**config.mk**
```make
export PLATFORM = ihp-sg13g2
export DESIGN_NAME = count_enable_gen
export DESIGN_NICKNAME = d
export VERILOG_FILES = /design/src/rtl/count_enable_gen.sv
export SDC_FILE = /design/constraint.sdc
export NUM_CORES = 1
export LEC_CHECK = 0
export BUFFER_PORTS_ARGS = -buffer_cell sg13g2_buf_2
export CAP_MARGIN = 10
export CORE_AREA = 20 20 83 86
export CTS_BUF_LIST = sg13g2_buf_4
export DETAILED_ROUTE_END_ITERATION = 10
export DIE_AREA = 0 0 103 106
export PLACE_DENSITY = 0.51
export SETUP_SLACK_MARGIN = 0.1
export SYNTH_ARGS = -nofsm -noshare
export SYNTH_HDL_FRONTEND = slang
export SYNTH_SLANG_ARGS = --single-unit
```
**constraint.sdc**
```tcl
create_clock -name clk -period 0.8 [get_ports clk]
set_input_delay 0.12 -clock clk [delete_from_list [all_inputs] [get_ports clk]]
set_output_delay 0.12 -clock clk [all_outputs]
set_load 0.01 [all_outputs]
```
**src/rtl/count_enable_gen.sv**
```systemverilog
// rtl/count_enable_gen.sv - debounced start/stop button driving a prescaled count enable
// Optional AUTO_STOP_EN: counter overflow (ovf_in) forces STOPPED while RUNNING.
module count_enable_gen #(
   parameter int DEBOUNCE_CYCLES = 4,
   parameter int TICK_DIV        = 10
) (
   input  logic clk,
   input  logic reset,
   input  logic btn_in,
   input  logic ovf_in,
   output logic enable,
   output logic running,
   output logic btn_pulse
);

   localparam int DB_W = (DEBOUNCE_CYCLES > 1) ? $clog2(DEBOUNCE_CYCLES) : 1;
   localparam int PS_W = (TICK_DIV > 1) ? $clog2(TICK_DIV) : 1;
   localparam logic [DB_W-1:0] DB_LAST = DB_W'(DEBOUNCE_CYCLES - 1);
   localparam logic [PS_W-1:0] PS_LAST = PS_W'(TICK_DIV - 1);

   typedef enum logic {ST_STOPPED = 1'b0, ST_RUNNING = 1'b1} state_t;

   logic            sync1_q, sync2_q;
   logic [DB_W-1:0] db_cnt_q, db_cnt_d;
   logic            stable_q, stable_d;
   logic            pulse_q, pulse_d;
   state_t          state_q, state_d;
   logic [PS_W-1:0] presc_q, presc_d;
   logic            ovf_stop;

`ifdef AUTO_STOP_EN
   assign ovf_stop = ovf_in;
`else
   logic unused_ovf;
   assign unused_ovf = ovf_in;
   assign ovf_stop   = 1'b0;
`endif

   // A level change is accepted only after it has persisted DEBOUNCE_CYCLES edges.
   always_comb begin
      db_cnt_d = db_cnt_q;
      stable_d = stable_q;
      pulse_d  = 1'b0;
      if (sync2_q == stable_q) begin
         db_cnt_d = '0;
      end else if (db_cnt_q != DB_LAST) begin
         db_cnt_d = db_cnt_q + DB_W'(1);
      end else begin
         stable_d = sync2_q;
         db_cnt_d = '0;
         pulse_d  = sync2_q;
      end
   end

   always_comb begin
      state_d = state_q;
      presc_d = presc_q;
      case (state_q)
         ST_STOPPED: begin
            presc_d = '0;
            if (pulse_q) state_d = ST_RUNNING;
         end
         ST_RUNNING: begin
            if (ovf_stop || pulse_q) begin
               state_d = ST_STOPPED;
               presc_d = '0;
            end else begin
               presc_d = (presc_q == PS_LAST) ? '0 : presc_q + PS_W'(1);
            end
         end
         default: begin
            state_d = ST_STOPPED;
            presc_d = '0;
         end
      endcase
   end

   always_ff @(posedge clk) begin
      if (reset) begin
         sync1_q  <= 1'b0;
         sync2_q  <= 1'b0;
         db_cnt_q <= '0;
         stable_q <= 1'b0;
         pulse_q  <= 1'b0;
         state_q  <= ST_STOPPED;
         presc_q  <= '0;
      end else begin
         sync1_q  <= btn_in;
         sync2_q  <= sync1_q;
         db_cnt_q <= db_cnt_d;
         stable_q <= stable_d;
         pulse_q  <= pulse_d;
         state_q  <= state_d;
         presc_q  <= presc_d;
      end
   end

   assign running   = (state_q == ST_RUNNING);
   assign enable    = (state_q == ST_RUNNING) && (presc_q == PS_LAST);
   assign btn_pulse = pulse_q;

endmodule

```
==> results of run 1 <==
[layer usage]
layer   wire length [µm]  GRT usage (%)  vias to the layer above
Metal1                 -              -                      195
Metal5                 0              0                        -
Metal2               768          4.506                      142
Metal3               526          3.160                        0
Metal4                 0              0                        0
[area by class of cell]
cell class              instances  share of cell area (%)
flip-flops and latches         11                   50.17
inverters                       3                   1.505
clock buffers                   3                   4.013
tie cells                      11                   7.358
clock inverters                 1                  0.5017
multi-input cells              30                   28.60
repair buffers                 10                   7.860
[cell families (layout without fill, tap and decap cells)]
kind of cell | Yosys count | after routing | share of synthesized area (%)
xor+xnor | 4 | 4 | 6.737
buf+inv | 3 | 17 | 1.895
compound gates | 5 | 5 | 6.316
flops | 11 | 11 | 62.53
simple gates | 21 | 21 | 21.68
other cells | 1 | 11 | 0.8421
[synth_stat cells]
cell      instances
nor2_1            4
nand2_1           5
xnor2_1           3
o21ai_1           1
nor4_1            1
nand3_1           2
a21o_1            1
nand3b_1          1
nand2b_2          1
nor3_1            3
nand2_2           1
nor2b_1           3
xor2_1            1
dfrbpq_1         11
a21oi_2           1
tiehi             1
a21oi_1           2
inv_1             3
[worst max-delay path: cells and delay by family, from the launching register on]
family	cells	cell delay, ns
and+or+nand+nor	2	0.18
buffers and inverters	1	0.09
DFF	1	0.19
[where the power goes]
group          internal [mW]  switching (mW)  total, mW
Combinational        0.00706          0.0120     0.0191
Clock                  0.142           0.118      0.260
Sequential             0.749         0.00214      0.751
[repair_timing]
action,4_1_cts,5_1_grt
resized for setup,4,3
pin swaps,1,0
setup buffers,4,0
endpoints found under the setup margin,1,4
[worst min path at each step]
stage                     startpoint       end  slack (ns)  depth (start not counted)
after detailed placement     sync1_q   sync2_q        0.26                          1
after global placement       sync1_q   sync2_q        0.25                          1
after global routing          btn_in   sync1_q         0.1                          2
after floorplan                reset  stable_q        0.17                          1
after CTS                     btn_in   sync1_q         0.1                          2
final                         btn_in   sync1_q        0.10                          2
[flip-flops by register name, indices dropped and copies added (netlist names)]
register / count
stable_q: 1
btn_pulse: 1
sync1_q: 1
presc_q: 4
sync2_q: 1
running: 1
db_cnt_q: 2
==> key figures, run 1 <==
Setup path
  • Worst path cell trace: nand2b_2 > nor3_2 > buf_2
  • Register-to-Register Path Depth: 4
  • End point of the critical path: enable
  • Max FO, Critical Path: 2
  • Worst flop-to-flop path endpoint: presc_q[3]
  • Worst-case register-to-register setup slack: about 0.090 ns
  • Launching point of the worst reg2reg path: presc_q[2]
  • Startpoint Class: flop
  • Critical setup path kind: reg2out
  • Data arrival time of the critical path: between 0.6 and 0.7 ns
  • Required time at the worst-slack endpoint: 0.68 ns
  • Slowest library cell on the worst path: dfrbpq_2
  • Type of destination of the critical path: primary output
  • Launch point of the critical path: presc_q[2]
  • Critical path's largest stage delay: about 0.19 ns

STA
  • Transition at the pin with the smallest max-transition slack: ~0.11 ns
  • Relative slew slack: 95.55%
  • Post-route fraction of the period consumed by the critical path: 93.76%
  • Final TNS setup: 0 ns
  • Total count of hold-check failures in the final report: 0
  • Clock skew: between 0.0015 and 0.002 ns
  • Highest achievable clock rate: 1333 MHz
  • Number of max-fanout violations in the final report: 0
  • Unrepaired setup endpoints after global routing: true
  • Total count of max-transition violations in the final report: 0
  • Final setup violating endpoints: 0
  • Worst Hold Slack: slightly above 0.1 ns
  • Minimum period implied by the final worst setup slack: between 0.7 and 0.8 ns
  • Least setup slack across all paths after layout: about 0.050 ns

Clocking
  • Clock tree buffer depth: 2
  • Number of H-tree levels: 1
  • TritonCTS clock tree: built
  • Worst-Skew Late Latency: 0.17 ns
  • Cell at the root of the clock tree: buf_4
  • Num CTS Buffers: 3
  • CTS clock-pin slew for the worst setup and hold paths: about 0.040 ns
  • Number of buffers added to fix hold violations after cts: 0
  • Sink count of the clock tree: 11

Logic synthesis
  • Area share of the leading cell type in the synthesized netlist: between 60% and 70%
  • Sequential-to-total area share from yosys stat: a little over three fifths
  • Synthesized cell area: ~860 µm²
  • Yosys Warn Count: 1
  • Top cells by area in the synthesized netlist: dfrbpq_1 (63%), xnor2_1 (5.1%), nand2_1 (4.2%)
  • Mean post-synth cell area: roughly 19 µm²
  • Post-synthesis sequential element count: 11
  • Count of distinct cell types in the synthesized netlist: 18
  • Top cell type by total area after synthesis: dfrbpq_1
  • Post-Syn Instances: between 40 and 50

Final layout
  • Final Non-Filler Cells: about 70
  • Area of all placed cells without fillers: ~0.0011 mm²
  • Leading cell types in the layout, fill and taps excluded: tiehi (11), dfrbpq_1 (8), buf_2 (7)
  • Fill count: about 260
  • Fin nets: 74
  • Count of inserted antenna diode cells: 0
  • Post-layout utilization of the core: between 20 and 30%
  • Multi-input gate area: roughly 310 µm²
  • Fraction of layout instances using a drive strength above 1: between 20% and 30%
  • Leading cell type in the layout, fill and taps excluded: tiehi
  • Combined flip-flop and latch cell area: between 500 and 600 µm²
  • Layout overhead on the synthesized area: 25.89%

Placement
  • Setup WS pre-CTS: 0.1470 ns
  • Total half-perimeter wirelength after legalization and detailed placement: 893.6 µm
  • Placed cell areas: about 990 µm²
  • Placer congestion estimate: around 0.47
  • Number of port buffers: 5
  • Number of placed instances, taps included: roughly 60

GRT
  • Pin count of the biggest net entering global routing: 7
  • Global-route wire length before repair: 2116 µm
  • Sum of overflow across all layers after global routing: 0
  • All-layer global routing usage: between 1.5 and 2%
  • Via count of the first global-routing pass: 360
  • Antenna violations before repair: 0

Detailed routing
  • First-pass iteration count of the detailed router: 3
  • Wire length reported by the detailed router: ~1300 µm
  • Residual DRC: 0
  • Number of DRC violations after detailed-routing iteration 0: 34
  • Routed via count: around 340
  • Routed wire length per instance: about 19 µm
  • Routed vias/inst: slightly below 5
  • Antenna-violating nets left: 0

Power and ir drop
  • Worst IR Drop VDD: roughly 4.6 mV
  • Static leakage power: 170.3 nW
  • Final Power: between 1 and 1.5 mW
  • Ratio of total power to cell area: roughly 950 mW/mm²

Die
  • Height of the die: between 100 and 150 µm
  • Taps Inserted: 0
  • Overall die width: a little over 100 µm
  • Die outline area: 0.01092 mm²
  • Floorplan core area: 0.003774 mm²
  • Cell Rows: 16
  • Starting utilization of the core area: between 20% and 30%
  • IO Count: 7

Outcome
  • Run status: finished, final reports clean

Flow run
  • Max-capacitance violation count: 0

Hold path
  • Worst Hold Class: in2reg
Power figures use the tool's default switching activity.
==> run 2, diff against run 1 <==
- PLACE_DENSITY: 0.51 -> 0.47
- RECOVER_POWER: unset -> 50
==> run 2 against run 1 <==
Critical path depth unchanged. Flip-flop and latch count unchanged. Sequential power about the same. Sequential share of layout area up 0.34 points. Clock-buffer cell count unchanged. First-iteration DRC count down 59%. Routed wire length down 1.6%. Die area unchanged. Clock skew up 0.00075 ns. Cell count unchanged. Total power up 0.70%. Utilization down 0.19 points.
==> key figures, run 2 (synthesis gave the netlist of run 1 again) <==
GRT
  • Pin count of the biggest net entering global routing: 8
  • All-layer global routing usage: under 10%
  • Sum of overflow across all layers after global routing: 0
  • Global-route wire length before repair: around 2000 µm
  • Via count of the first global-routing pass: 330
  • Antenna violations before repair: 0

Detailed routing
  • Number of DRC violations after detailed-routing iteration 0: 14
  • Residual DRC: 0
  • Routed via count: 344
  • Wire length the detailed router placed on Metal2: approximately 730 µm
  • Routed wire length per instance: about 18 µm
  • Wire length reported by the detailed router: ~1300 µm
  • Antenna-violating nets left: 0
  • Metal4 wire length: 10 µm
  • First-pass iteration count of the detailed router: 4
  • Routed vias/inst: 4.986
  • Routed length on Metal3: around 540 µm

Final layout
  • Max FFs per register: 4
  • Fin nets: between 70 and 80
  • Leading cell type in the layout, fill and taps excluded: tiehi
  • Layout overhead on the synthesized area: 25.05%
  • Final Non-Filler Cells: between 60 and 70
  • Leading cell types in the layout, fill and taps excluded: tiehi (11), dfrbpq_1 (8), nand2_1 (5), buf_2 (5), buf_1 (5)
  • Registers with the most flip-flops: presc_q: 4 flops, db_cnt_q: 2 flops
  • Fraction of layout instances using a drive strength above 1: roughly 22%
  • Count of inserted antenna diode cells: 0
  • Largest register by flop count: presc_q

Die
  • Height of the die: between 100 and 150 µm
  • IO Count: 7
  • Cell Rows: 16
  • Die outline area: 0.01092 mm²
  • Taps Inserted: 0
  • Starting utilization of the core area: 22.84%
  • Floorplan core area: roughly 0.0038 mm²
  • Overall die width: slightly above 100 µm

Placement
  • Placer congestion estimate: roughly 0.47
  • Number of placed instances, taps included: about 60
  • Total half-perimeter wirelength after legalization and detailed placement: ~850 µm
  • Number of port buffers: 5

Setup path
  • Worst-case register-to-register setup slack: about 0.090 ns
  • Type of destination of the critical path: primary output
  • Launching point of the worst reg2reg path: presc_q[2]
  • Worst path cell trace: nand2b_2 > nor3_2 > buf_2
  • Startpoint Class: flop
  • End point of the critical path: enable
  • Required time at the worst-slack endpoint: just under 0.7 ns
  • Worst flop-to-flop path endpoint: presc_q[3]
  • Cell family contributing the most delay on the critical path: flip-flops
  • Data arrival time of the critical path: 0.66 ns
  • Launch point of the critical path: presc_q[2]
  • Slowest library cell on the worst path: dfrbpq_2
  • Max FO, Critical Path: 2
  • Sum of buffers and inverters on the critical path: 1
  • Critical path's largest stage delay: roughly 0.19 ns
  • Register-to-Register Path Depth: 4
  • Critical setup path kind: reg2out
  • Critical path depth in cells: 3

STA
  • Transition at the pin with the smallest max-transition slack: roughly 0.14 ns
  • Number of max-fanout violations in the final report: 0
  • Final setup violating endpoints: 0
  • Highest achievable clock rate: about 1300 MHz
  • Relative slew slack: between 90% and 100%
  • Final TNS setup: 0 ns
  • Clock skew: between 0.002 and 0.003 ns
  • Post-route fraction of the period consumed by the critical path: 97.31%
  • Total count of hold-check failures in the final report: 0
  • Total count of max-transition violations in the final report: 0
  • Unrepaired setup endpoints after global routing: true
  • Minimum period implied by the final worst setup slack: ~0.78 ns

Clocking
  • Clock tree buffer depth: 2
  • Sink count of the clock tree: 11
  • TritonCTS clock tree: built
  • Cell at the root of the clock tree: buf_4
  • CTS clock-pin slew for the worst setup and hold paths: approximately 0.050 ns
  • Number of H-tree levels: 1
  • Worst-Skew Late Latency: roughly 0.17 ns
  • Number of buffers added to fix hold violations after cts: 0
  • Num CTS Buffers: 3

Power and ir drop
  • Worst IR Drop VDD: ~4.1 mV
  • Static leakage power: 170.1 nW
  • Final Power: roughly 1.0 mW
  • Ratio of total power to cell area: a little under 1000 mW/mm²

Hold path
  • Worst Hold Class: in2reg
  • Hold Startpoint: btn_in

Outcome
  • Run status: finished, final reports clean

Flow run
  • Max-capacitance violation count: 0
run 2: changes by cell type in the layout (fill, tap and decap cells not counted):
cell and delta:
buf_2 -2, nand2_2 -1, nand2_1 +1, buf_1 +2
run 2: cell type report:
| cell class | instances | area [µm²] |
|---|---|---|
| repair buffers | 10 | 81.65 |
| inverters | 3 | 16.33 |
| fillers | 265 | 2696 |
| clock inverters | 1 | 5.443 |
| flip-flops and latches | 11 | 544.3 |
| clock buffers | 3 | 43.55 |
| multi-input cells | 30 | 306.6 |
| tie cells | 11 | 79.83 |
run 2: worst min-delay path by stage:
stage | end | slack [ns] | cells after the start
after floorplan | stable_q | 0.17 | 1
after global placement | sync2_q | 0.25 | 1
after detailed placement | sync2_q | 0.25 | 1
after CTS | sync1_q | 0.09 | 2
after global routing | sync1_q | 0.09 | 2
final | sync1_q | 0.1 | 2
run 2: layer usage:
layer	vias up	GRT usage [%]	part of all wire, %
Metal3	4	3.061	42
Metal1	193	-	-
Metal4	0	0	0.79
Metal2	147	4.552	57
Metal5	-	0	0
run 2: what timing repair did:
action / CTS / global route
setup buffers: 4 / 0
endpoints found under the hold margin: 0 / 0
endpoints found under the setup margin: 1 / 3
resized for setup: 4 / 1
pin swaps: 1 / 1
run 2: metrics by stage:
| step | hold WS (ns) | setup slack (ns) | utilization (%) | cell area, µm² |
|---|---|---|---|---|
| 6_report | 0.09729 | 0.02149 | 28.56 | 1078 |
| 5_1_grt | 0.09207 | -0.02116 | 28.56 | 1078 |
| 4_1_cts | 0.09071 | 0.04619 | 28.61 | 1080 |
| 3_5_place_dp | 0.2523 | 0.1332 | 26.15 | 987.0 |
| 3_3_place_gp | 0.2530 | 0.1604 | 26.15 | 987.0 |
| 2_1_floorplan | 0.1727 | 0.2111 | - | 934.4 |
run 2: report_power, final:
part / switching (mW) / internal [mW]
sequential: 0.00209 / 0.748
combinational: 0.0113 / 0.00651
clock: 0.126 / 0.142
==> run 3, diff against run 2 <==
- RECOVER_POWER: 50 -> unset
==> run 3 against run 2 <==
Clock power hardly changed. Sequential power barely moved. Total power about the same. Combinational power is 3% higher. Via count rose by 0.29%. Global-route usage unchanged. Critical path depth is the same. Design area grew 0.34%. Worst hold slack hardly changed. Non-clock buffer count is the same. Cell count unchanged. Clock-buffer cell count stayed put. Critical endpoint unchanged.
==> key figures, run 3 (synthesis gave the netlist of run 1 again) <==
Clocking
  • Worst-Skew Late Latency: around 0.17 ns
  • Number of H-tree levels: 1
  • CTS clock-pin slew for the worst setup and hold paths: 0.05 ns
  • Num CTS Buffers: 3
  • Cell at the root of the clock tree: buf_4
  • Clock tree buffer depth: 2
  • TritonCTS clock tree: built
  • Number of buffers added to fix hold violations after cts: 0
  • Sink count of the clock tree: 11

Detailed routing
  • Routed wire length per instance: between 15 and 20 µm
  • First-pass iteration count of the detailed router: 4
  • Number of DRC violations after detailed-routing iteration 0: 14
  • Residual DRC: 0
  • Wire length reported by the detailed router: about 1300 µm
  • Routed vias/inst: approximately 5.0
  • Routed via count: between 300 and 400
  • Antenna-violating nets left: 0

GRT
  • Sum of overflow across all layers after global routing: 0
  • Global-route wire length before repair: between 2000 and 2500 µm
  • Via count of the first global-routing pass: 330
  • Antenna violations before repair: 0
  • Pin count of the biggest net entering global routing: 8
  • All-layer global routing usage: under 10%

Hold path
  • Worst Hold End: sync1_q
  • Cell depth of the worst min-delay path: 2
  • Worst Hold Class: in2reg
  • Hold Startpoint: btn_in

STA
  • Transition at the pin with the smallest max-transition slack: 0.1341 ns
  • Relative slew slack: 94.65%
  • Number of max-fanout violations in the final report: 0
  • Final TNS setup: 0 ns
  • Least setup slack across all paths after layout: 0.02149 ns
  • Minimum period implied by the final worst setup slack: 0.7785 ns
  • Final setup violating endpoints: 0
  • Total count of hold-check failures in the final report: 0
  • Post-route fraction of the period consumed by the critical path: between 90% and 100%
  • Clock skew: between 0.002 and 0.003 ns
  • Unrepaired setup endpoints after global routing: true
  • Highest achievable clock rate: roughly 1300 MHz
  • Total count of max-transition violations in the final report: 0

Final layout
  • Leading cell type in the layout, fill and taps excluded: tiehi
  • Count of inserted antenna diode cells: 0
  • Registers with the most flip-flops: presc_q: 4 flops, db_cnt_q: 2 flops
  • Leading cell types in the layout, fill and taps excluded: tiehi (11), dfrbpq_1 (8), buf_2 (7)
  • Fin nets: 74
  • Fraction of layout instances using a drive strength above 1: roughly a quarter
  • Largest register by flop count: presc_q
  • Post-layout utilization of the core: roughly 29%
  • Max FFs per register: 4
  • Layout overhead on the synthesized area: 25.47%

Power and ir drop
  • Static leakage power: roughly 170 nW
  • Power dissipated by switching net loads: roughly 140 µW
  • Worst IR Drop VDD: 4.063 mV
  • Combinational cell fraction of total power: between 1.5 and 2%
  • Clock Power Share: around a quarter
  • Design internal power: ~900 µW
  • Sequential share of power: between 70% and 80%
  • Switching share of power: between 10% and 20%
  • Ratio of total power to cell area: between 900 and 1000 mW/mm²

Flow run
  • Max-capacitance violation count: 0

Placement
  • Number of port buffers: 5
  • Placer congestion estimate: roughly 0.47
  • Total half-perimeter wirelength after legalization and detailed placement: 854.1 µm
  • Setup WS pre-CTS: roughly 0.13 ns

Setup path
  • Startpoint Class: flop
  • Data arrival time of the critical path: 0.66 ns
  • Max FO, Critical Path: 2
  • Register-to-Register Path Depth: 4
  • Worst-case register-to-register setup slack: 0.09 ns
  • Critical setup path kind: reg2out
  • Type of destination of the critical path: primary output
  • Worst flop-to-flop path endpoint: presc_q[3]
  • Launching point of the worst reg2reg path: presc_q[2]
  • Required time at the worst-slack endpoint: a little under 0.7 ns

Outcome
  • Run status: finished, final reports clean

Die
  • IO Count: 7
  • Cell Rows: 16
  • Floorplan core area: ~0.0038 mm²
  • Height of the die: 106 µm
  • Die outline area: 0.01092 mm²
  • Taps Inserted: 0
  • Overall die width: between 100 and 150 µm
  • Starting utilization of the core area: a little under a quarter
## run 3: cell count changes in the layout (fill, tap and decap cells not counted)
cell / delta
buf_1: -2
buf_2: +2
## run 3: what timing repair did
action,4_1_cts,5_1_grt
cloned,0,0
pin swaps,1,1
gates resized for setup,4,1
setup buffers,4,0
setup endpoints to repair,1,3
## run 3: area by class of cell
class / count / area [µm²]
Fill cell: 267 / 2693
Sequential cell: 11 / 544.3
Multi-Input combinational cell: 30 / 306.6
Timing Repair Buffer: 10 / 85.28
Tie cell: 11 / 79.83
Clock buffer: 3 / 43.55
Inverter: 3 / 16.33
Clock inverter: 1 / 5.443
## run 3: worst max-delay path, cell delays in order, from the launching register on
cell	delay (ns)
dfrbpq_2	0.19
nand2b_2	0.11
nor3_2	0.08
buf_2	0.10
## run 3: power groups by stage
stage	combinational [mW]	clock, mW	sequential, mW
floorplan	0.0106	0	0.759
global placement	0.0183	0	0.760
detailed placement	0.0183	0	0.760
CTS	0.0184	0.280	0.750
global route	0.0213	0.300	0.750
finish	0.0184	0.268	0.751
## run 3: per-stage QoR
step / hold slack, ns / power, mW / area, µm² / instances
final: 0.09685 / 1.037 / 1081 / 69
after global routing: 0.09207 / 1.071 / 1081 / 69
after CTS: 0.09071 / 1.049 / 1080 / 69
after detailed placement: 0.2523 / 0.7779 / 987.0 / 61
after global placement: 0.2530 / 0.7780 / 987.0 / 61
after floorplan: 0.1727 / 0.7697 / 934.4 / 55
## run 3: routing by layer
layer / routed length [µm] / track usage [%] / vias to the layer above / share of wire [%]
Metal1: - / - / 193 / -
Metal2: 725 / 4.552 / 148 / 57
Metal3: 540 / 3.061 / 4 / 42
Metal4: 10 / 0 / 0 / 0.78
Metal5: 0 / 0 / - / 0
## run 3: how the worst max path moves through the flow
stage | start | end | depth (start not counted)
final | presc_q[2] | enable | 3
after global placement | presc_q[0] | presc_q[3] | 3
after CTS | presc_q[2] | enable | 3
after global routing | presc_q[2] | enable | 3
after floorplan | presc_q[0] | presc_q[3] | 3
after detailed placement | presc_q[0] | presc_q[3] | 3
